## config.mk

```make
export PLATFORM = ihp-sg13g2
export DESIGN_NAME = adc_sample_capture
export DESIGN_NICKNAME = d
export VERILOG_FILES = /design/src/rtl/drec_pkg.sv /design/src/rtl/adc_sample_timer.sv /design/src/rtl/adc_sample_capture.sv
export SDC_FILE = /design/constraint.sdc
export NUM_CORES = 1
export LEC_CHECK = 0
export BUFFER_PORTS_ARGS = -buffer_cell sg13g2_buf_2
export CAP_MARGIN = 20
export CORE_UTILIZATION = 50
export CTS_BUF_LIST = sg13g2_buf_4
export CTS_CLUSTER_SIZE = 6
export DETAILED_ROUTE_END_ITERATION = 10
export GPL_TIMING_DRIVEN = 0
export PLACE_DENSITY = 0.72
export SLEW_MARGIN = 20
export SYNTH_ARGS = -nofsm -noshare
export SYNTH_HDL_FRONTEND = slang
export SYNTH_HIERARCHICAL = 1
export SYNTH_SLANG_ARGS = --single-unit
```

## constraint.sdc

```tcl
create_clock -name clk -period 1.4 [get_ports clk]
set_input_delay 0.28 -clock clk [delete_from_list [all_inputs] [get_ports clk]]
set_output_delay 0.28 -clock clk [all_outputs]
set_load 0.02 [all_outputs]
```

## src/rtl/drec_pkg.sv

```systemverilog
// Shared types and constants for the record path (ADC capture and friends).
package drec_pkg;

    typedef enum logic [1:0] {
        StIdle,
        StSetup,
        StShift,
        StHold
    } adc_state_e;

    localparam int unsigned ADC_FRAME_BITS  = 16;
    // Falling edge on which the ADC expects the address MSB (ADD2).
    localparam int unsigned ADDR_MSB_EDGE   = 3;
    // First rising edge that carries a conversion bit (after 4 leading zeros).
    localparam int unsigned DATA_FIRST_EDGE = 5;
    localparam int unsigned ADC_RAW_W       = 12;
    localparam int unsigned SAMPLE_W        = 16;

    // Offset-binary ADC code to left-justified two's complement.
    function automatic logic [SAMPLE_W-1:0] offset_to_twos(input logic [ADC_RAW_W-1:0] raw);
        return {~raw[ADC_RAW_W-1], raw[ADC_RAW_W-2:0], {(SAMPLE_W - ADC_RAW_W){1'b0}}};
    endfunction

endpackage

```

## src/rtl/adc_sample_timer.sv

```systemverilog
// Free-running sample-rate counter: one-cycle tick every PERIOD cycles while enabled.
module adc_sample_timer #(
    parameter int unsigned PERIOD = 2500
) (
    input  logic clk,
    input  logic rst_n,
    input  logic enable_i,
    output logic tick_o
);

    localparam int unsigned CW = (PERIOD > 1) ? $clog2(PERIOD) : 1;

    logic [CW-1:0] count_q, count_d;

    assign tick_o = enable_i && (count_q == CW'(PERIOD - 1));

    // Next count: held at zero while disabled, wraps after the tick.
    always_comb begin
        count_d = count_q + 1'b1;
        if (!enable_i || tick_o) begin
            count_d = '0;
        end
    end

    // Count register.
    always_ff @(posedge clk or negedge rst_n) begin
        if (!rst_n) begin
            count_q <= '0;
        end else begin
            count_q <= count_d;
        end
    end

endmodule

```

## src/rtl/adc_sample_capture.sv

```systemverilog
// SPI ADC frame engine: periodic 16-clock frames, address out, 12-bit result in,
// converted to 16-bit two's complement with a one-cycle update strobe.
module adc_sample_capture
    import drec_pkg::*;
#(
    parameter int unsigned CLK_DIV       = 20,
    parameter int unsigned SAMPLE_PERIOD = 2500
) (
    input  logic                clk,
    input  logic                rst_n,
    input  logic                enable,
    input  logic [2:0]          channel,
    output logic                adc_cs_n,
    output logic                adc_sclk,
    output logic                adc_din,
    input  logic                adc_dout,
    output logic [SAMPLE_W-1:0] adc_data,
    output logic                adc_enable,
    output logic                busy
);

    localparam int unsigned DivW     = (CLK_DIV > 1) ? $clog2(CLK_DIV) : 1;
    localparam int unsigned HalfLast = 2 * ADC_FRAME_BITS - 1;
    // Bit position of ADD0 inside the 8-bit control byte.
    localparam int unsigned AddrLsb  = 8 - (ADDR_MSB_EDGE + 2);

    logic tick;

    adc_sample_timer #(
        .PERIOD(SAMPLE_PERIOD)
    ) u_timer (
        .clk     (clk),
        .rst_n   (rst_n),
        .enable_i(enable),
        .tick_o  (tick)
    );

    adc_state_e           state_q, state_d;
    logic [DivW-1:0]      div_q, div_d;
    logic [4:0]           half_q, half_d;
    logic [2:0]           chan_q, chan_d;
    // Only the 12 conversion bits are kept; the 4 leading zeros are never captured.
    logic [ADC_RAW_W-1:0] shift_q, shift_d;
    logic                 cs_n_q, cs_n_d;
    logic                 sclk_q, sclk_d;
    logic                 din_q, din_d;
    logic                 strobe_q, strobe_d;
    logic                 busy_q, busy_d;
    logic [SAMPLE_W-1:0]  data_q, data_d;

    logic                 div_end;
    logic                 adv;
    logic [4:0]           half_nxt;
    logic [7:0]           ctrl_byte;

    assign div_end = (div_q == DivW'(CLK_DIV - 1));

    // Next-state: frame sequencing plus the sclk/din/capture action of each half-period.
    always_comb begin
        state_d   = state_q;
        div_d     = div_q;
        half_d    = half_q;
        chan_d    = chan_q;
        shift_d   = shift_q;
        cs_n_d    = cs_n_q;
        sclk_d    = sclk_q;
        din_d     = din_q;
        strobe_d  = 1'b0;
        busy_d    = busy_q;
        data_d    = data_q;
        adv       = 1'b0;
        half_nxt  = '0;
        ctrl_byte = '0;
        ctrl_byte[AddrLsb +: 3] = chan_q;

        unique case (state_q)
            StIdle: begin
                if (tick) begin
                    chan_d  = channel;
                    cs_n_d  = 1'b0;
                    busy_d  = 1'b1;
                    div_d   = '0;
                    state_d = StSetup;
                end
            end
            StSetup: begin
                if (div_end) begin
                    adv      = 1'b1;
                    half_nxt = '0;
                    state_d  = StShift;
                end else begin
                    div_d = div_q + 1'b1;
                end
            end
            StShift: begin
                if (div_end) begin
                    if (half_q == 5'(HalfLast)) begin
                        div_d   = '0;
                        state_d = StHold;
                    end else begin
                        adv      = 1'b1;
                        half_nxt = half_q + 1'b1;
                    end
                end else begin
                    div_d = div_q + 1'b1;
                end
            end
            StHold: begin
                if (div_end) begin
                    cs_n_d   = 1'b1;
                    busy_d   = 1'b0;
                    strobe_d = 1'b1;
                    data_d   = offset_to_twos(shift_q);
                    state_d  = StIdle;
                end else begin
                    div_d = div_q + 1'b1;
                end
            end
            default: state_d = StIdle;
        endcase

        // Even half index = falling edge (drive din), odd = rising edge (sample dout).
        if (adv) begin
            div_d  = '0;
            half_d = half_nxt;
            sclk_d = half_nxt[0];
            if (!half_nxt[0]) begin
                din_d = !half_nxt[4] && ctrl_byte[~half_nxt[3:1]];
            end else if (half_nxt[4:1] >= 4'(DATA_FIRST_EDGE - 1)) begin
                shift_d = {shift_q[ADC_RAW_W-2:0], adc_dout};
            end
        end
    end

    // State and registered outputs; reset aborts any frame in progress.
    always_ff @(posedge clk or negedge rst_n) begin
        if (!rst_n) begin
            state_q  <= StIdle;
            div_q    <= '0;
            half_q   <= '0;
            chan_q   <= '0;
            shift_q  <= '0;
            cs_n_q   <= 1'b1;
            sclk_q   <= 1'b1;
            din_q    <= 1'b0;
            strobe_q <= 1'b0;
            busy_q   <= 1'b0;
            data_q   <= '0;
        end else begin
            state_q  <= state_d;
            div_q    <= div_d;
            half_q   <= half_d;
            chan_q   <= chan_d;
            shift_q  <= shift_d;
            cs_n_q   <= cs_n_d;
            sclk_q   <= sclk_d;
            din_q    <= din_d;
            strobe_q <= strobe_d;
            busy_q   <= busy_d;
            data_q   <= data_d;
        end
    end

    assign adc_cs_n   = cs_n_q;
    assign adc_sclk   = sclk_q;
    assign adc_din    = din_q;
    assign adc_data   = data_q;
    assign adc_enable = strobe_q;
    assign busy       = busy_q;

endmodule
```

Yosys cells after proc, flatten, opt, wreduce, memory -nomap -nowiden
Index checks and enable logic that the tools add are counted.
- bitwise logic cells: 3
- order comparisons: 2
- reduce and logical (&&, ||, !) cells: 15
- $add $sub $neg: 3
- muxes and demuxes: 29
- equal/unequal tests: 14
- operators with widths (operator ; number):
    5-bit two-way mux ; 8
    5-bit case mux with 3 select lines ; 1
    12-bit by 1-bit adder with 12-bit output, second input constant ; 1
    12-bit equality test, second input constant ; 1
    12-bit two-way mux ; 1
    5-bit by 1-bit adder with 5-bit output, second input constant ; 2
    5-bit equality test, second input constant ; 2
    2-bit two-way mux ; 5
    1-bit two-way mux ; 9
    3-bit AND reduction ; 3
    2-bit != test, second input constant ; 4
    2-bit case mux with 4 select lines ; 1
    3-bit by 2-bit != test with 1-bit output, second input constant ; 2
    1-bit case mux with 2 select lines ; 3
    2-bit AND reduction ; 3
    5-bit AND reduction ; 1
    2-bit equality test, second input constant ; 2
    4-bit by 3-bit >= comparator with 1-bit output, second input constant ; 1
    3-bit by 4-bit less-than comparator with 1-bit output, second input constant ; 1
    4-bit != test, second input constant ; 1
    1-bit binary-select mux with 3-bit select ; 1
    3-bit inverter ; 1
    2-bit by 1-bit equality test with 1-bit output, second input constant ; 1
    1-bit logical AND ; 2
    other kinds (7) ; 9
- register bits after elaboration: 56
- output and inout port bits: 21
- word-level logic and storage cells: 78

Logic depth before layout (Yosys ltp)
Gate-level depths: netlist of run 1.
- word-level depth: 8
- depth in mapped cells: 8
- depth with buffers taken out: 6

Modules after synthesis
Netlist of run 1, hierarchy kept.
- by module, submodules not included (module ; instances ; area each (um^2) ; cells an instance ; seq. area each (um^2)):
    adc_sample_capture ; 1 ; 3690.5 ; 180 ; 2155.5
    adc_sample_timer ; 1 ; 1085.0 ; 61 ; 587.9

Worst setup path before layout of run 1
Ideal clock, no wire load.
- path type: flip-flop to flip-flop
- start point: register div_q[0]
- end point: register shift_q[10]
- setup slack: 0.229 ns
- arrival: 1.049 ns
- cell stages (with the launch flop): 7
- period minus slack after synthesis: 1.171 ns
- required time: 1.278 ns
- path buffers: 2
- path through: dfrbpq_1 and2_2 buf_8 nand4_1 nor3_2 buf_8 mux2_1
- longest elaborated chain between the ends: 5
- elaborated cells on any way between the ends: 8
- those cells by class: order compare: 1; eq/ne: 1; mux: 5; reduce/logical: 1
- ends and longest elaborated chain (what ; line ; source):
    start: declaration ; adc_sample_capture.sv:39 ; logic [DivW-1:0] div_q, div_d;
    start signal: assignment ; adc_sample_capture.sv:151 ; div_q <= div_d;
    5-bit equality test (*) ; adc_sample_capture.sv:56 ; assign div_end = (div_q == DivW'(CLK_DIV - 1));
    5-bit two-way mux ; adc_sample_capture.sv:96 ; if (div_end) begin
    5-bit two-way mux ; - ;
    4-bit by 3-bit >= comparator with 1-bit output ; adc_sample_capture.sv:129 ; end else if (half_nxt[4:1] >= 4'(DATA_FIRST_EDGE - 1)) begin
    3-bit AND reduction (no line) (*) ; - ;
    end signal: assignment ; adc_sample_capture.sv:154 ; shift_q <= shift_d;
    end: declaration ; adc_sample_capture.sv:43 ; logic [ADC_RAW_W-1:0] shift_q, shift_d;
Every way passes the cells marked *; elsewhere a longest branch is shown, timed or not.
A chain may end at the register's enable or synchronous reset.

Final worst setup path of run 1
- start point: register div_q[0]
- end point: register data_q[12] (netlist: adc_data[12])
- longest elaborated chain between the ends: 2
- ends and longest elaborated chain (what ; line ; source):
    5-bit equality test ; adc_sample_capture.sv:56 ;
    2-bit AND reduction (no line) ; - ;
    end signal: assignment ; adc_sample_capture.sv:160 ; data_q <= data_d;
    end: declaration ; adc_sample_capture.sv:49 ; logic [SAMPLE_W-1:0] data_q, data_d;
Every way passes these cells.

==> results.ini, run 1 <==
[status]
status = complete, no violations

[timing]
timing_worst_slew_pin_value_ns = 0.280
maxSlewHeadroom = 0.888
finalSetupTns_ns = 0
grt_setup_unrepaired = false
final-max-slew-violation-count = 0
fin_skew_ns = 0.00699
max_freq_mhz = 755
worst_hold_slack_ns = 0.232
report.final.hold_viol_count = 0
pins_over_their_fanout_limit = 0
setup_viol = 0
finalCritPeriodShare = 0.946
final.min_clock_period_ns = 1.33

[critical_path]
reg2reg_depth = 9
worst-endpoint-required_ns = 1.52
setup.worst_path.end = adc_data[12]
timing.critical_path.cells = and2_2 > buf_8 > nand4_1 > buf_4 > or2_1 > buf_4 > buf_16 > buf_2 > mux2_1
worstSetupPathType = flop to flop
crit_path_top_delay_cell = sg13g2_dfrbpq_2
crit_path_max_incr_delay_ns = 0.21
critPathArrivalTime_ns = 1.44
cpMostUsedCell = sg13g2_buf_4
cp-startpoint = div_q[0]
worst_r2r_startpoint = div_q[0]
setup.reg_to_reg.worst_slack_ns = 0.07
worstSetupEndpointType = flop
critPathLaunchType = flop
r2r-end = adc_data[12]
critical_path_peak_fanout = 8

[power]
peakVddDrop_mv = 3.94
combinationalPowerShare = 0.019
power-per-cell-area_nw_per_um2 = 522
clock_power_share = 0.202
internal_power_uw = 2390
net-switching-power_uw = 363
sequentialPowerShare = 0.779
leakagePower_uw = 0.273
p_sw_frac = 0.132
finalPower_uw = 2760

[layout]
layout_overhead_on_the_synthesized_area_pct = 10.7
n_antenna_cell = 0
fillCellCount = 481
postLayoutCoreUtil = 0.574
final_net_count = 302
postLayoutCellArea_um2 = 5290
post_route_cells_drive_above_1_share = 0.167

[logic_synthesis]
synth_simple_gate_area_frac = 0.154
synthesis.area_um2 = 4780
ys_seq_elements = 56
synth_compound_area_frac = 0.0691
average_instance_area_after_synthesis_um2 = 19.8
share_of_the_synthesized_netlist_area_taken_by_xor_and_xnor_gates = 0.0456
synth-seq-area-share = 0.574
syn-instance-count = 241
number_of_library_cell_types_mapped_by_synthesis = 30
synth.area.mux_share = 0.103
synth_comb_area_leader = simple AND/OR/NAND/NOR gates
synth.yosys.warnings = 4

[floorplan]
floorplan.io_pins = 28
fp.dieW_um = 133
tapcell.inserted = 0
die_height_um = 133
floorplan.initialDensity = 0.519
floorplan.rows = 25
die_footprint_um2 = 17600
placeableCoreArea_um2 = 9210

[route]
dr_wl_metal3_mm = 3.09
metal4WireLength_um = 98
route.vias.total = 1791
totalWireLength_mm = 6.79
first_pass_iters = 4
initialDrtViolationCount = 142
ant_nets = 0
detail_route.wirelength.metal2_mm = 3.60
vias_per_cell = 6.11
route.detailed.drc = 0
route.detailed.wl_per_inst_um = 23.2

[cts]
cts_made_buffers = 9
worst_setup_hold_path_clk_slew_ns = 0.05
tritoncts_num_sinks = 56
clk_root_buffer_cell = sg13g2_buf_4
max-clock-path-buffers = 2
cts_tree = done
clock_tree.htree_level_count = 3
latest_clock_arrival_within_the_worst_skew_pair_ns = 0.24

[grt]
grt_pass1_wl_mm = 11.1
antenna_violations_before_repair = 0
overflow = 0
via_count_of_the_first_global_routing_pass = 1869
grt_max_degree = 9
groute.usage.overall = 0.0561

[placement]
place.gp.congestion = 0.470
hpwlAfterDp_mm = 5.04
io_buffer_count = 23
placedInstanceArea_um2 = 5110

[worst_hold_path]
hold_path.class = input port to flop

[job]
max-cap-violations = 0

placed cells by master, fill, tap and decap left out, drive strengths merged:
cell type	count
tielo	4
nor2	24
nand4	10
and2	2
or2	2
nand2b	5
mux2	27
xor2	6
nor3	8
a221oi	2
xnor2	9
a21o	5
a22oi	1
nor2b	4
inv	10
and3	2
and4	1
dfrbpq	56
buf	64
a21oi	9
nand3	11
nand2	15
o21ai	16
how the worst min path moves through the flow:
stage                             from            to  slack [ns]  cells past startpoint
final                         adc_dout    shift_q[0]        0.23                      2
after global routing          adc_dout    shift_q[0]        0.21                      2
after CTS                   channel[1]     chan_q[1]        0.22                      2
after detailed placement       adc_din       adc_din        0.28                      2
after global placement    adc_data[15]  adc_data[15]        0.27                      2
after floorplan            shift_q[11]  adc_data[15]        0.26                      1
synth_stat cells, drive strengths merged:
| library cell | number | area [µm²] |
|---|---|---|
| nand2b | 5 | 45.4 |
| nor2 | 24 | 178 |
| mux2 | 27 | 490 |
| a21o | 5 | 63.5 |
| dfrbpq | 56 | 2740 |
| or2 | 2 | 18.1 |
| nor2b | 4 | 36.3 |
| nand2 | 15 | 109 |
| nand3 | 11 | 99.8 |
| inv | 10 | 54.4 |
| and2 | 2 | 20.0 |
| xor2 | 6 | 87.1 |
| tielo | 1 | 7.26 |
| a221oi | 2 | 29.0 |
| nand4 | 10 | 109 |
| and3 | 2 | 25.4 |
| and4 | 1 | 14.5 |
| nor3 | 8 | 79.8 |
| a22oi | 1 | 10.8 |
| buf | 15 | 198 |
| xnor2 | 9 | 131 |
| a21oi | 9 | 81.6 |
| o21ai | 16 | 145 |
repair_timing:
action | 4_1_cts | 5_1_grt
resized for setup | 1 | 5
setup endpoints to repair | 19 | 22
pin swaps | 1 | 0
setup buffers | 2 | 0
hold buffers | 0 | 0
state kept, by name, summed over array words and instances (netlist names):
register and count:
state_q 2, u_timer/count_q 12, half_q 5, shift_q 12, adc_enable 1, div_q 5
chan_q 3, adc_din 1, adc_sclk 1, adc_cs_n 1, busy 1, adc_data 12
logic make-up (layout without fill, tap and decap cells):
group	count (synthesis)	after routing
simple gates	84	84
flops	56	56
compound gates	33	33
mux	27	27
buf+inv	25	74
xor+xnor	15	15
other cells	1	4
per-layer routing:
metal / vias up / track usage / part of all wire
Metal5: - / 0 / 0
Metal4: 0 / 0.00133 / 0.014
Metal3: 22 / 0.0884 / 0.46
Metal2: 798 / 0.141 / 0.53
Metal1: 971 / - / -
power groups by stage:
stage / Sequential, µW / Combinational [µW] / Clock (µW)
detailed placement: 2180 / 52.0 / 0
global route: 2140 / 58.2 / 639
CTS: 2150 / 52.2 / 580
global placement: 2180 / 43.5 / 0
finish: 2150 / 51.9 / 558
floorplan: 2180 / 16.8 / 0
per-stage QoR:
| stage | setup WS [ns] | cells |
|---|---|---|
| after floorplan | 0.229 | 244 |
| after global placement | -0.0228 | 267 |
| after detailed placement | -0.159 | 282 |
| after CTS | 0.000606 | 293 |
| after global routing | 0.0192 | 293 |
| final | 0.0750 | 293 |
area by class of cell:
type / instances / area [µm²] / share of cell area
flip-flops and latches: 56 / 2750 / 0.519
tie cells: 4 / 29.0 / 0.00549
inverters: 10 / 54.4 / 0.0103
multi-input cells: 159 / 1790 / 0.338
plain buffers: 15 / 198 / 0.0374
clock buffers: 9 / 131 / 0.0247
repair buffers: 40 / 343 / 0.0649
worst max-delay path, delay by kind of cell (launching register included):
| family | cells | cell delay, ns |
|---|---|---|
| buf+inv | 5 | 0.50 |
| flops | 1 | 0.21 |
| mux | 1 | 0.15 |
| simple gates | 3 | 0.34 |
Note: power is estimated with default switching activity, not from simulation.
==> run 2: changes to the inputs <==
--- a/config.mk
+++ b/config.mk
@@ -12,7 +12,7 @@
 export CTS_CLUSTER_SIZE = 6
 export DETAILED_ROUTE_END_ITERATION = 10
 export GPL_TIMING_DRIVEN = 0
-export PLACE_DENSITY = 0.72
+export PLACE_DENSITY = 0.74
 export SLEW_MARGIN = 20
 export SYNTH_ARGS = -nofsm -noshare
 export SYNTH_HDL_FRONTEND = slang
==> constraint.sdc (replaced) <==
create_clock -name clk -period 1.2 [get_ports clk]
set_input_delay 0.24 -clock clk [delete_from_list [all_inputs] [get_ports clk]]
set_output_delay 0.24 -clock clk [all_outputs]
set_load 0.02 [all_outputs]
==> results.ini, run 2 (synthesis gave the netlist of run 1 again) <==
[status]
status = complete, no violations

[job]
max-cap-violations = 0  ; unchanged

[cts]
latest_clock_arrival_within_the_worst_skew_pair_ns = 0.24  ; about the same
clock_tree.htree_level_count = 3  ; unchanged
cts_made_buffers = 9  ; unchanged
max-clock-path-buffers = 2  ; unchanged
cts_hold_repair.buffers = 0  ; unchanged
cts_tree = done
tritoncts_num_sinks = 56  ; unchanged
worst_setup_hold_path_clk_slew_ns = 0.05  ; about the same
clk_root_buffer_cell = sg13g2_buf_4

[grt]
overflow = 0  ; unchanged
global_route.usage.metal3 = 0.0933  ; +0.00484
via_count_of_the_first_global_routing_pass = 1938  ; +3.7%
groute.layer.metal2.usage = 0.146  ; +0.00481
antenna_violations_before_repair = 0  ; unchanged
grt_max_degree = 9  ; unchanged
grt_pass1_wl_mm = 11.5  ; +4.4%
busiest_layer = Metal2
groute.usage.overall = 0.0583  ; +0.00214
grt_util_metal4 = 0  ; -0.00133

[layout]
layout_overhead_on_the_synthesized_area_pct = 15.7
n_antenna_cell = 0  ; unchanged
layout_commonest_cell = sg13g2_dfrbpq_1
final_cell_mix = sg13g2_dfrbpq_1, sg13g2_buf_1, sg13g2_buf_2
final_net_count = 321  ; +6.3%
post_route_cells_drive_above_1_share = 0.205  ; +0.0379
postLayoutCellArea_um2 = 5520  ; +4.5%
postLayoutCoreUtil = 0.600  ; +0.0256

[placement]
placedInstanceArea_um2 = 5120  ; +0.14%
placement.setup.worst_slack_ns = -0.368  ; -0.209 ns
io_buffer_count = 23  ; unchanged
hpwlAfterDp_mm = 5.14  ; +2.0%
place.gp.congestion = 0.468  ; -0.40%

[power]
power-per-cell-area_nw_per_um2 = 584  ; +12%
clock_power_share = 0.203  ; about the same
sequentialPowerShare = 0.778  ; about the same
peakVddDrop_mv = 5.81  ; +48%
p_sw_frac = 0.132  ; +0.000693
combinationalPowerShare = 0.019  ; about the same
internal_power_uw = 2800  ; +17%
leakagePower_uw = 0.262  ; -3.9%
net-switching-power_uw = 427  ; +17%

[timing]
setup_viol = 0  ; unchanged
finalCritPeriodShare = 0.975  ; +0.0286
final.min_clock_period_ns = 1.17  ; -0.155 ns
report.final.hold_viol_count = 0  ; unchanged
timing_worst_slew_pin_value_ns = 0.253  ; -0.0267 ns
finalSetupTns_ns = 0  ; unchanged
max_freq_mhz = 855  ; +13%
layout_setup_ws_ns = 0.0300  ; -0.0450 ns
pins_over_their_fanout_limit = 0  ; unchanged
worst_hold_slack_ns = 0.192  ; -0.0402 ns
maxSlewHeadroom = 0.899  ; +0.0107
fin_skew_ns = 0.00491  ; -0.00208 ns
final-max-slew-violation-count = 0  ; unchanged

[floorplan]
floorplan.io_pins = 28  ; unchanged
floorplan.initialDensity = 0.519  ; unchanged
floorplan.rows = 25  ; unchanged
die_footprint_um2 = 17600  ; unchanged
placeableCoreArea_um2 = 9210  ; unchanged
fp.dieW_um = 133  ; unchanged
tapcell.inserted = 0  ; unchanged
die_height_um = 133  ; unchanged

[worst_hold_path]
hold_path.class = input port to flop

[critical_path]
critPathLaunchType = flop
worstSetupEndpointType = flop
worstSetupPathType = flop to flop
worst-endpoint-required_ns = 1.32  ; -0.20 ns
critical_path_peak_fanout = 8  ; unchanged
critPathArrivalTime_ns = 1.29  ; -0.15 ns

[route]
route.vias.total = 1879  ; +4.9%
totalWireLength_mm = 7.26  ; +7.0%
first_pass_iters = 4  ; unchanged
initialDrtViolationCount = 117  ; -18%
vias_per_cell = 6.02  ; -1.5%
route.detailed.drc = 0  ; unchanged
ant_nets = 0  ; unchanged
route.detailed.wl_per_inst_um = 23.3  ; +0.48%

run 2: cell count changes in the layout (fill, tap and decap cells not counted), moves of 2 or more:
cell	change
sg13g2_nor3_2	+2
sg13g2_dfrbpq_1	-7
sg13g2_buf_1	+15
sg13g2_dfrbpq_2	+7
sg13g2_nor3_1	-2
run 2: timing repair:
item | 4_1_cts | 5_1_grt
pin swaps | 3 | 5
setup buffers | 10 | 11
gates resized for setup | 12 | 14
endpoints found under the setup margin | 39 | 41
run 2: path summary, 6_finish.rpt:
| path | from | endpoint | cells after the start | slack, ns |
|---|---|---|---|---|
| max | div_q[2] | adc_data[8] | 8 | 0.03 |
| min | channel[2] | chan_q[2] | 2 | 0.19 |
| max reg2reg | div_q[2] | adc_data[8] | 8 | 0.03 |
| min reg2reg | adc_din | adc_din | 2 | 0.30 |
| max in group asynchronous | rst_n | u_timer/count_q[3] | 5 | 0.12 |
| min in group asynchronous | rst_n | half_q[2] | 3 | 0.44 |
run 2: power groups by stage:
stage / logic, µW / registers [µW] / clock network (µW)
after floorplan: 19.6 / 2540 / 0
after global placement: 50.4 / 2540 / 0
after detailed placement: 61.2 / 2540 / 0
after CTS: 61.7 / 2510 / 673
after global routing: 69.5 / 2500 / 734
final: 61.3 / 2510 / 654
run 2: through the flow:
| step | std cells | power, µW |
|---|---|---|
| 3_3_place_gp | 267 | 2590 |
| 3_5_place_dp | 283 | 2600 |
| 4_1_cts | 301 | 3240 |
| 5_1_grt | 312 | 3310 |
| 6_report | 312 | 3220 |
| 2_1_floorplan | 244 | 2560 |
run 2: critical path: stages (launching register included):
cell,delay (ns)
sg13g2_dfrbpq_2,0.20
sg13g2_nor2_2,0.10
sg13g2_nand4_1,0.14
sg13g2_buf_4,0.12
sg13g2_or2_1,0.13
sg13g2_buf_8,0.09
sg13g2_buf_16,0.07
sg13g2_buf_16,0.07
sg13g2_mux2_1,0.13
run 2: metal layers:
layer   wire [µm]  share of wire  up-vias
Metal5          0              0        -
Metal4         86          0.012        0
Metal3       3270           0.45       19
Metal2       3900           0.54      855
Metal1          -              -     1005
run 2: area by class of cell:
type,count,area (µm²)
repair buffers,60,559
multi-input cells,159,1810
fillers,468,3690
inverters,10,54.4
tie cells,4,29.0
flip-flops and latches,56,2760
clock buffers,9,131
plain buffers,14,183
==> run 3: changes to the inputs <==
--- a/config.mk
+++ b/config.mk
@@ -5,6 +5,7 @@
 export SDC_FILE = /design/constraint.sdc
 export NUM_CORES = 1
 export LEC_CHECK = 0
+export ABC_AREA = 1
 export BUFFER_PORTS_ARGS = -buffer_cell sg13g2_buf_2
 export CAP_MARGIN = 20
 export CORE_UTILIZATION = 50
@@ -13,7 +14,6 @@
 export DETAILED_ROUTE_END_ITERATION = 10
 export GPL_TIMING_DRIVEN = 0
 export PLACE_DENSITY = 0.74
-export SLEW_MARGIN = 20
 export SYNTH_ARGS = -nofsm -noshare
 export SYNTH_HDL_FRONTEND = slang
 export SYNTH_HIERARCHICAL = 1
==> results.ini, run 3 <==
[cts]
cts_hold_repair.buffers = 0  ; unchanged
cts_tree = done
cts_made_buffers = 9  ; unchanged
clock_tree.htree_level_count = 3  ; unchanged
worst_setup_hold_path_clk_slew_ns = 0.05  ; about the same
tritoncts_num_sinks = 56  ; unchanged
latest_clock_arrival_within_the_worst_skew_pair_ns = 0.23  ; about the same
clk_root_buffer_cell = sg13g2_buf_4
max-clock-path-buffers = 2  ; unchanged

[placement]
io_buffer_count = 23  ; unchanged
place.gp.congestion = 0.472  ; +0.96%
hpwlAfterDp_mm = 5.44  ; +5.7%

[timing]
timing_worst_slew_pin_value_ns = 0.255  ; +0.00211 ns
report.final.hold_viol_count = 0  ; unchanged
fin_skew_ns = 0.00452  ; -0.000393 ns
final.min_clock_period_ns = 1.18  ; +0.0116 ns
maxSlewHeadroom = 0.898  ; about the same
pins_over_their_fanout_limit = 0  ; unchanged
finalSetupTns_ns = 0  ; unchanged
setup_viol = 0  ; unchanged
grt_setup_unrepaired = true
finalCritPeriodShare = 0.985  ; +0.00963
max_freq_mhz = 846  ; -0.98%
final-max-slew-violation-count = 0  ; unchanged

[layout]
multiInputGateArea_um2 = 1610  ; -11%
fillCellCount = 464  ; -0.85%
final_cell_mix = sg13g2_dfrbpq_1, sg13g2_inv_1, sg13g2_nand2_1
postLayoutCoreUtil = 0.610  ; +0.00990
final_net_count = 377  ; +17%
layout_commonest_cell = sg13g2_dfrbpq_1
ff_latch_area_um2 = 2760  ; +0.20%
n_antenna_cell = 0  ; unchanged
layout_overhead_on_the_synthesized_area_pct = 18.2
post_route_cells_drive_above_1_share = 0.247  ; +0.0422

[logic_synthesis]
post_synth_most_frequent_cells = sg13g2_dfrbpq_1, sg13g2_inv_1, sg13g2_nand2_1
syn-instance-count = 292  ; +21%
synth.top_cell.area_share = 0.580  ; +0.00595
synth.yosys.warnings = 4  ; unchanged
synthesis.area_um2 = 4730  ; -1.0%
netlist_top_cells_area = sg13g2_dfrbpq_1, sg13g2_nand2_1, sg13g2_nor2_1, sg13g2_o21ai_1, sg13g2_inv_1
synth.most_common_cell = sg13g2_dfrbpq_1
synth-main-ff-cell = sg13g2_dfrbpq_1
ys_seq_elements = 56  ; unchanged
synth_top_area_cell = sg13g2_dfrbpq_1
average_instance_area_after_synthesis_um2 = 16.2  ; -18%
synth-seq-area-share = 0.580  ; +0.00595
number_of_library_cell_types_mapped_by_synthesis = 27  ; -10%

[grt]
overflow = 0  ; unchanged
antenna_violations_before_repair = 0  ; unchanged
groute.usage.overall = 0.0588  ; +0.000492
via_count_of_the_first_global_routing_pass = 2065  ; +6.6%
grt_pass1_wl_mm = 11.7  ; +1.6%
grt_max_degree = 9  ; unchanged

[route]
route.vias.total = 2022  ; +7.6%
route.detailed.drc = 0  ; unchanged
first_pass_iters = 4  ; unchanged
initialDrtViolationCount = 102  ; -13%
ant_nets = 0  ; unchanged
totalWireLength_mm = 7.53  ; +3.6%
route.detailed.wl_per_inst_um = 20.4  ; -12%
vias_per_cell = 5.49  ; -8.8%

[worst_hold_path]
hold_path.class = input port to flop

[critical_path]
critical_path_peak_fanout = 8  ; unchanged
critPathArrivalTime_ns = 1.28  ; about the same
setup.reg_to_reg.worst_slack_ns = 0.02  ; about the same
worstSetupPathType = flop to flop
critPathLaunchType = flop
worstSetupEndpointType = flop
worst-endpoint-required_ns = 1.30  ; -0.02 ns

[floorplan]
fp.dieW_um = 132  ; -0.38%
die_height_um = 132  ; -0.38%
floorplan.initialDensity = 0.516  ; -0.00278
floorplan.rows = 25  ; unchanged
placeableCoreArea_um2 = 9160  ; -0.49%
tapcell.inserted = 0  ; unchanged
floorplan.io_pins = 28  ; unchanged
die_footprint_um2 = 17500  ; -0.76%

[power]
power-per-cell-area_nw_per_um2 = 573  ; -1.8%
peakVddDrop_mv = 5.42  ; -6.7%
finalPower_uw = 3200  ; -0.65%
leakagePower_uw = 0.259  ; -1.3%

[status]
status = complete, no violations

[job]
max-cap-violations = 0  ; unchanged

-- run 3: cell types whose count changed after synthesis, moves of 5 or more --
cell,before,now
sg13g2_nand2_1,15,42
sg13g2_nand4_1,10,1
sg13g2_nand2_2,0,7
sg13g2_o21ai_1,16,26
sg13g2_nand2b_1,5,0
sg13g2_xor2_1,6,1
sg13g2_a21oi_1,9,16
sg13g2_inv_1,10,43
sg13g2_xnor2_1,9,3
sg13g2_mux2_1,27,0
sg13g2_nor2_1,23,40
-- run 3: per-layer routing --
| layer | track usage | vias to the layer above | wire [µm] |
|---|---|---|---|
| Metal1 | - | 1112 | - |
| Metal2 | 0.149 | 884 | 4290 |
| Metal3 | 0.0916 | 26 | 3100 |
| Metal4 | 0.00188 | 0 | 127 |
| Metal5 | 0 | - | 0 |
-- run 3: cells by family (layout without fill, tap and decap cells) --
kind of cell / after synthesis / in the layout / synth area share
and+or+nand+nor: 130 / 130 / 0.232
xor gates and xnor gates: 4 / 4 / 0.0123
DFF: 56 / 56 / 0.580
other: 1 / 4 / 0.00154
AOI/OAI and AO/OA: 44 / 44 / 0.0864
buffers and inverters: 57 / 130 / 0.0871
-- run 3: critical path: stages, from the launching register on --
cell and delay (ns):
sg13g2_dfrbpq_2 0.22, sg13g2_nand2_1 0.08, sg13g2_nor2_2 0.08, sg13g2_nand2_2 0.07
sg13g2_xnor2_1 0.10, sg13g2_nand2_2 0.08, sg13g2_nand2_2 0.04, sg13g2_nand2_2 0.11
sg13g2_buf_8 0.12, sg13g2_buf_16 0.07, sg13g2_o21ai_1 0.09
-- run 3: through the flow --
step	setup slack (ns)	std cells	instance area, µm²	hold WS (ns)
floorplan	0.0742	295	4750	0.248
global placement	-0.111	318	4960	0.255
detailed placement	-0.255	334	5070	0.260
CTS	0.00707	353	5330	0.168
global route	-0.0720	368	5590	0.160
finish	0.0184	368	5590	0.176
-- run 3: report_power, final --
group / switching (µW) / total, µW / internal (µW)
Sequential: 2.79 / 2490 / 2480
Clock: 379 / 656 / 277
Combinational: 43.4 / 60.4 / 17.0
-- run 3: cell type report --
class                           count  area share
Sequential cell                    56       0.495
Clock buffer                        9      0.0234
Multi-Input combinational cell    178       0.288
Buffer                              8      0.0221
Inverter                           49      0.0520
Tie cell                            4     0.00520
Timing Repair Buffer               64       0.115
-- run 3: worst paths after layout --
path / start / cells past startpoint / to
setup / recovery: half_q[1] / 10 / shift_q[3]
hold / removal: channel[2] / 3 / chan_q[2]
setup reg to reg: half_q[1] / 10 / shift_q[3]
hold reg to reg: shift_q[11] / 1 / adc_data[15]
max in group asynchronous: rst_n / 4 / shift_q[8]
min in group asynchronous: rst_n / 3 / div_q[4]
-- run 3: what timing repair did --
| action | 4_1_cts | 5_1_grt |
|---|---|---|
| endpoints found under the hold margin | 0 | 0 |
| setup buffers | 10 | 17 |
| gates resized for setup | 18 | 24 |
| endpoints found under the setup margin | 33 | 36 |
| pin swaps | 4 | 15 |
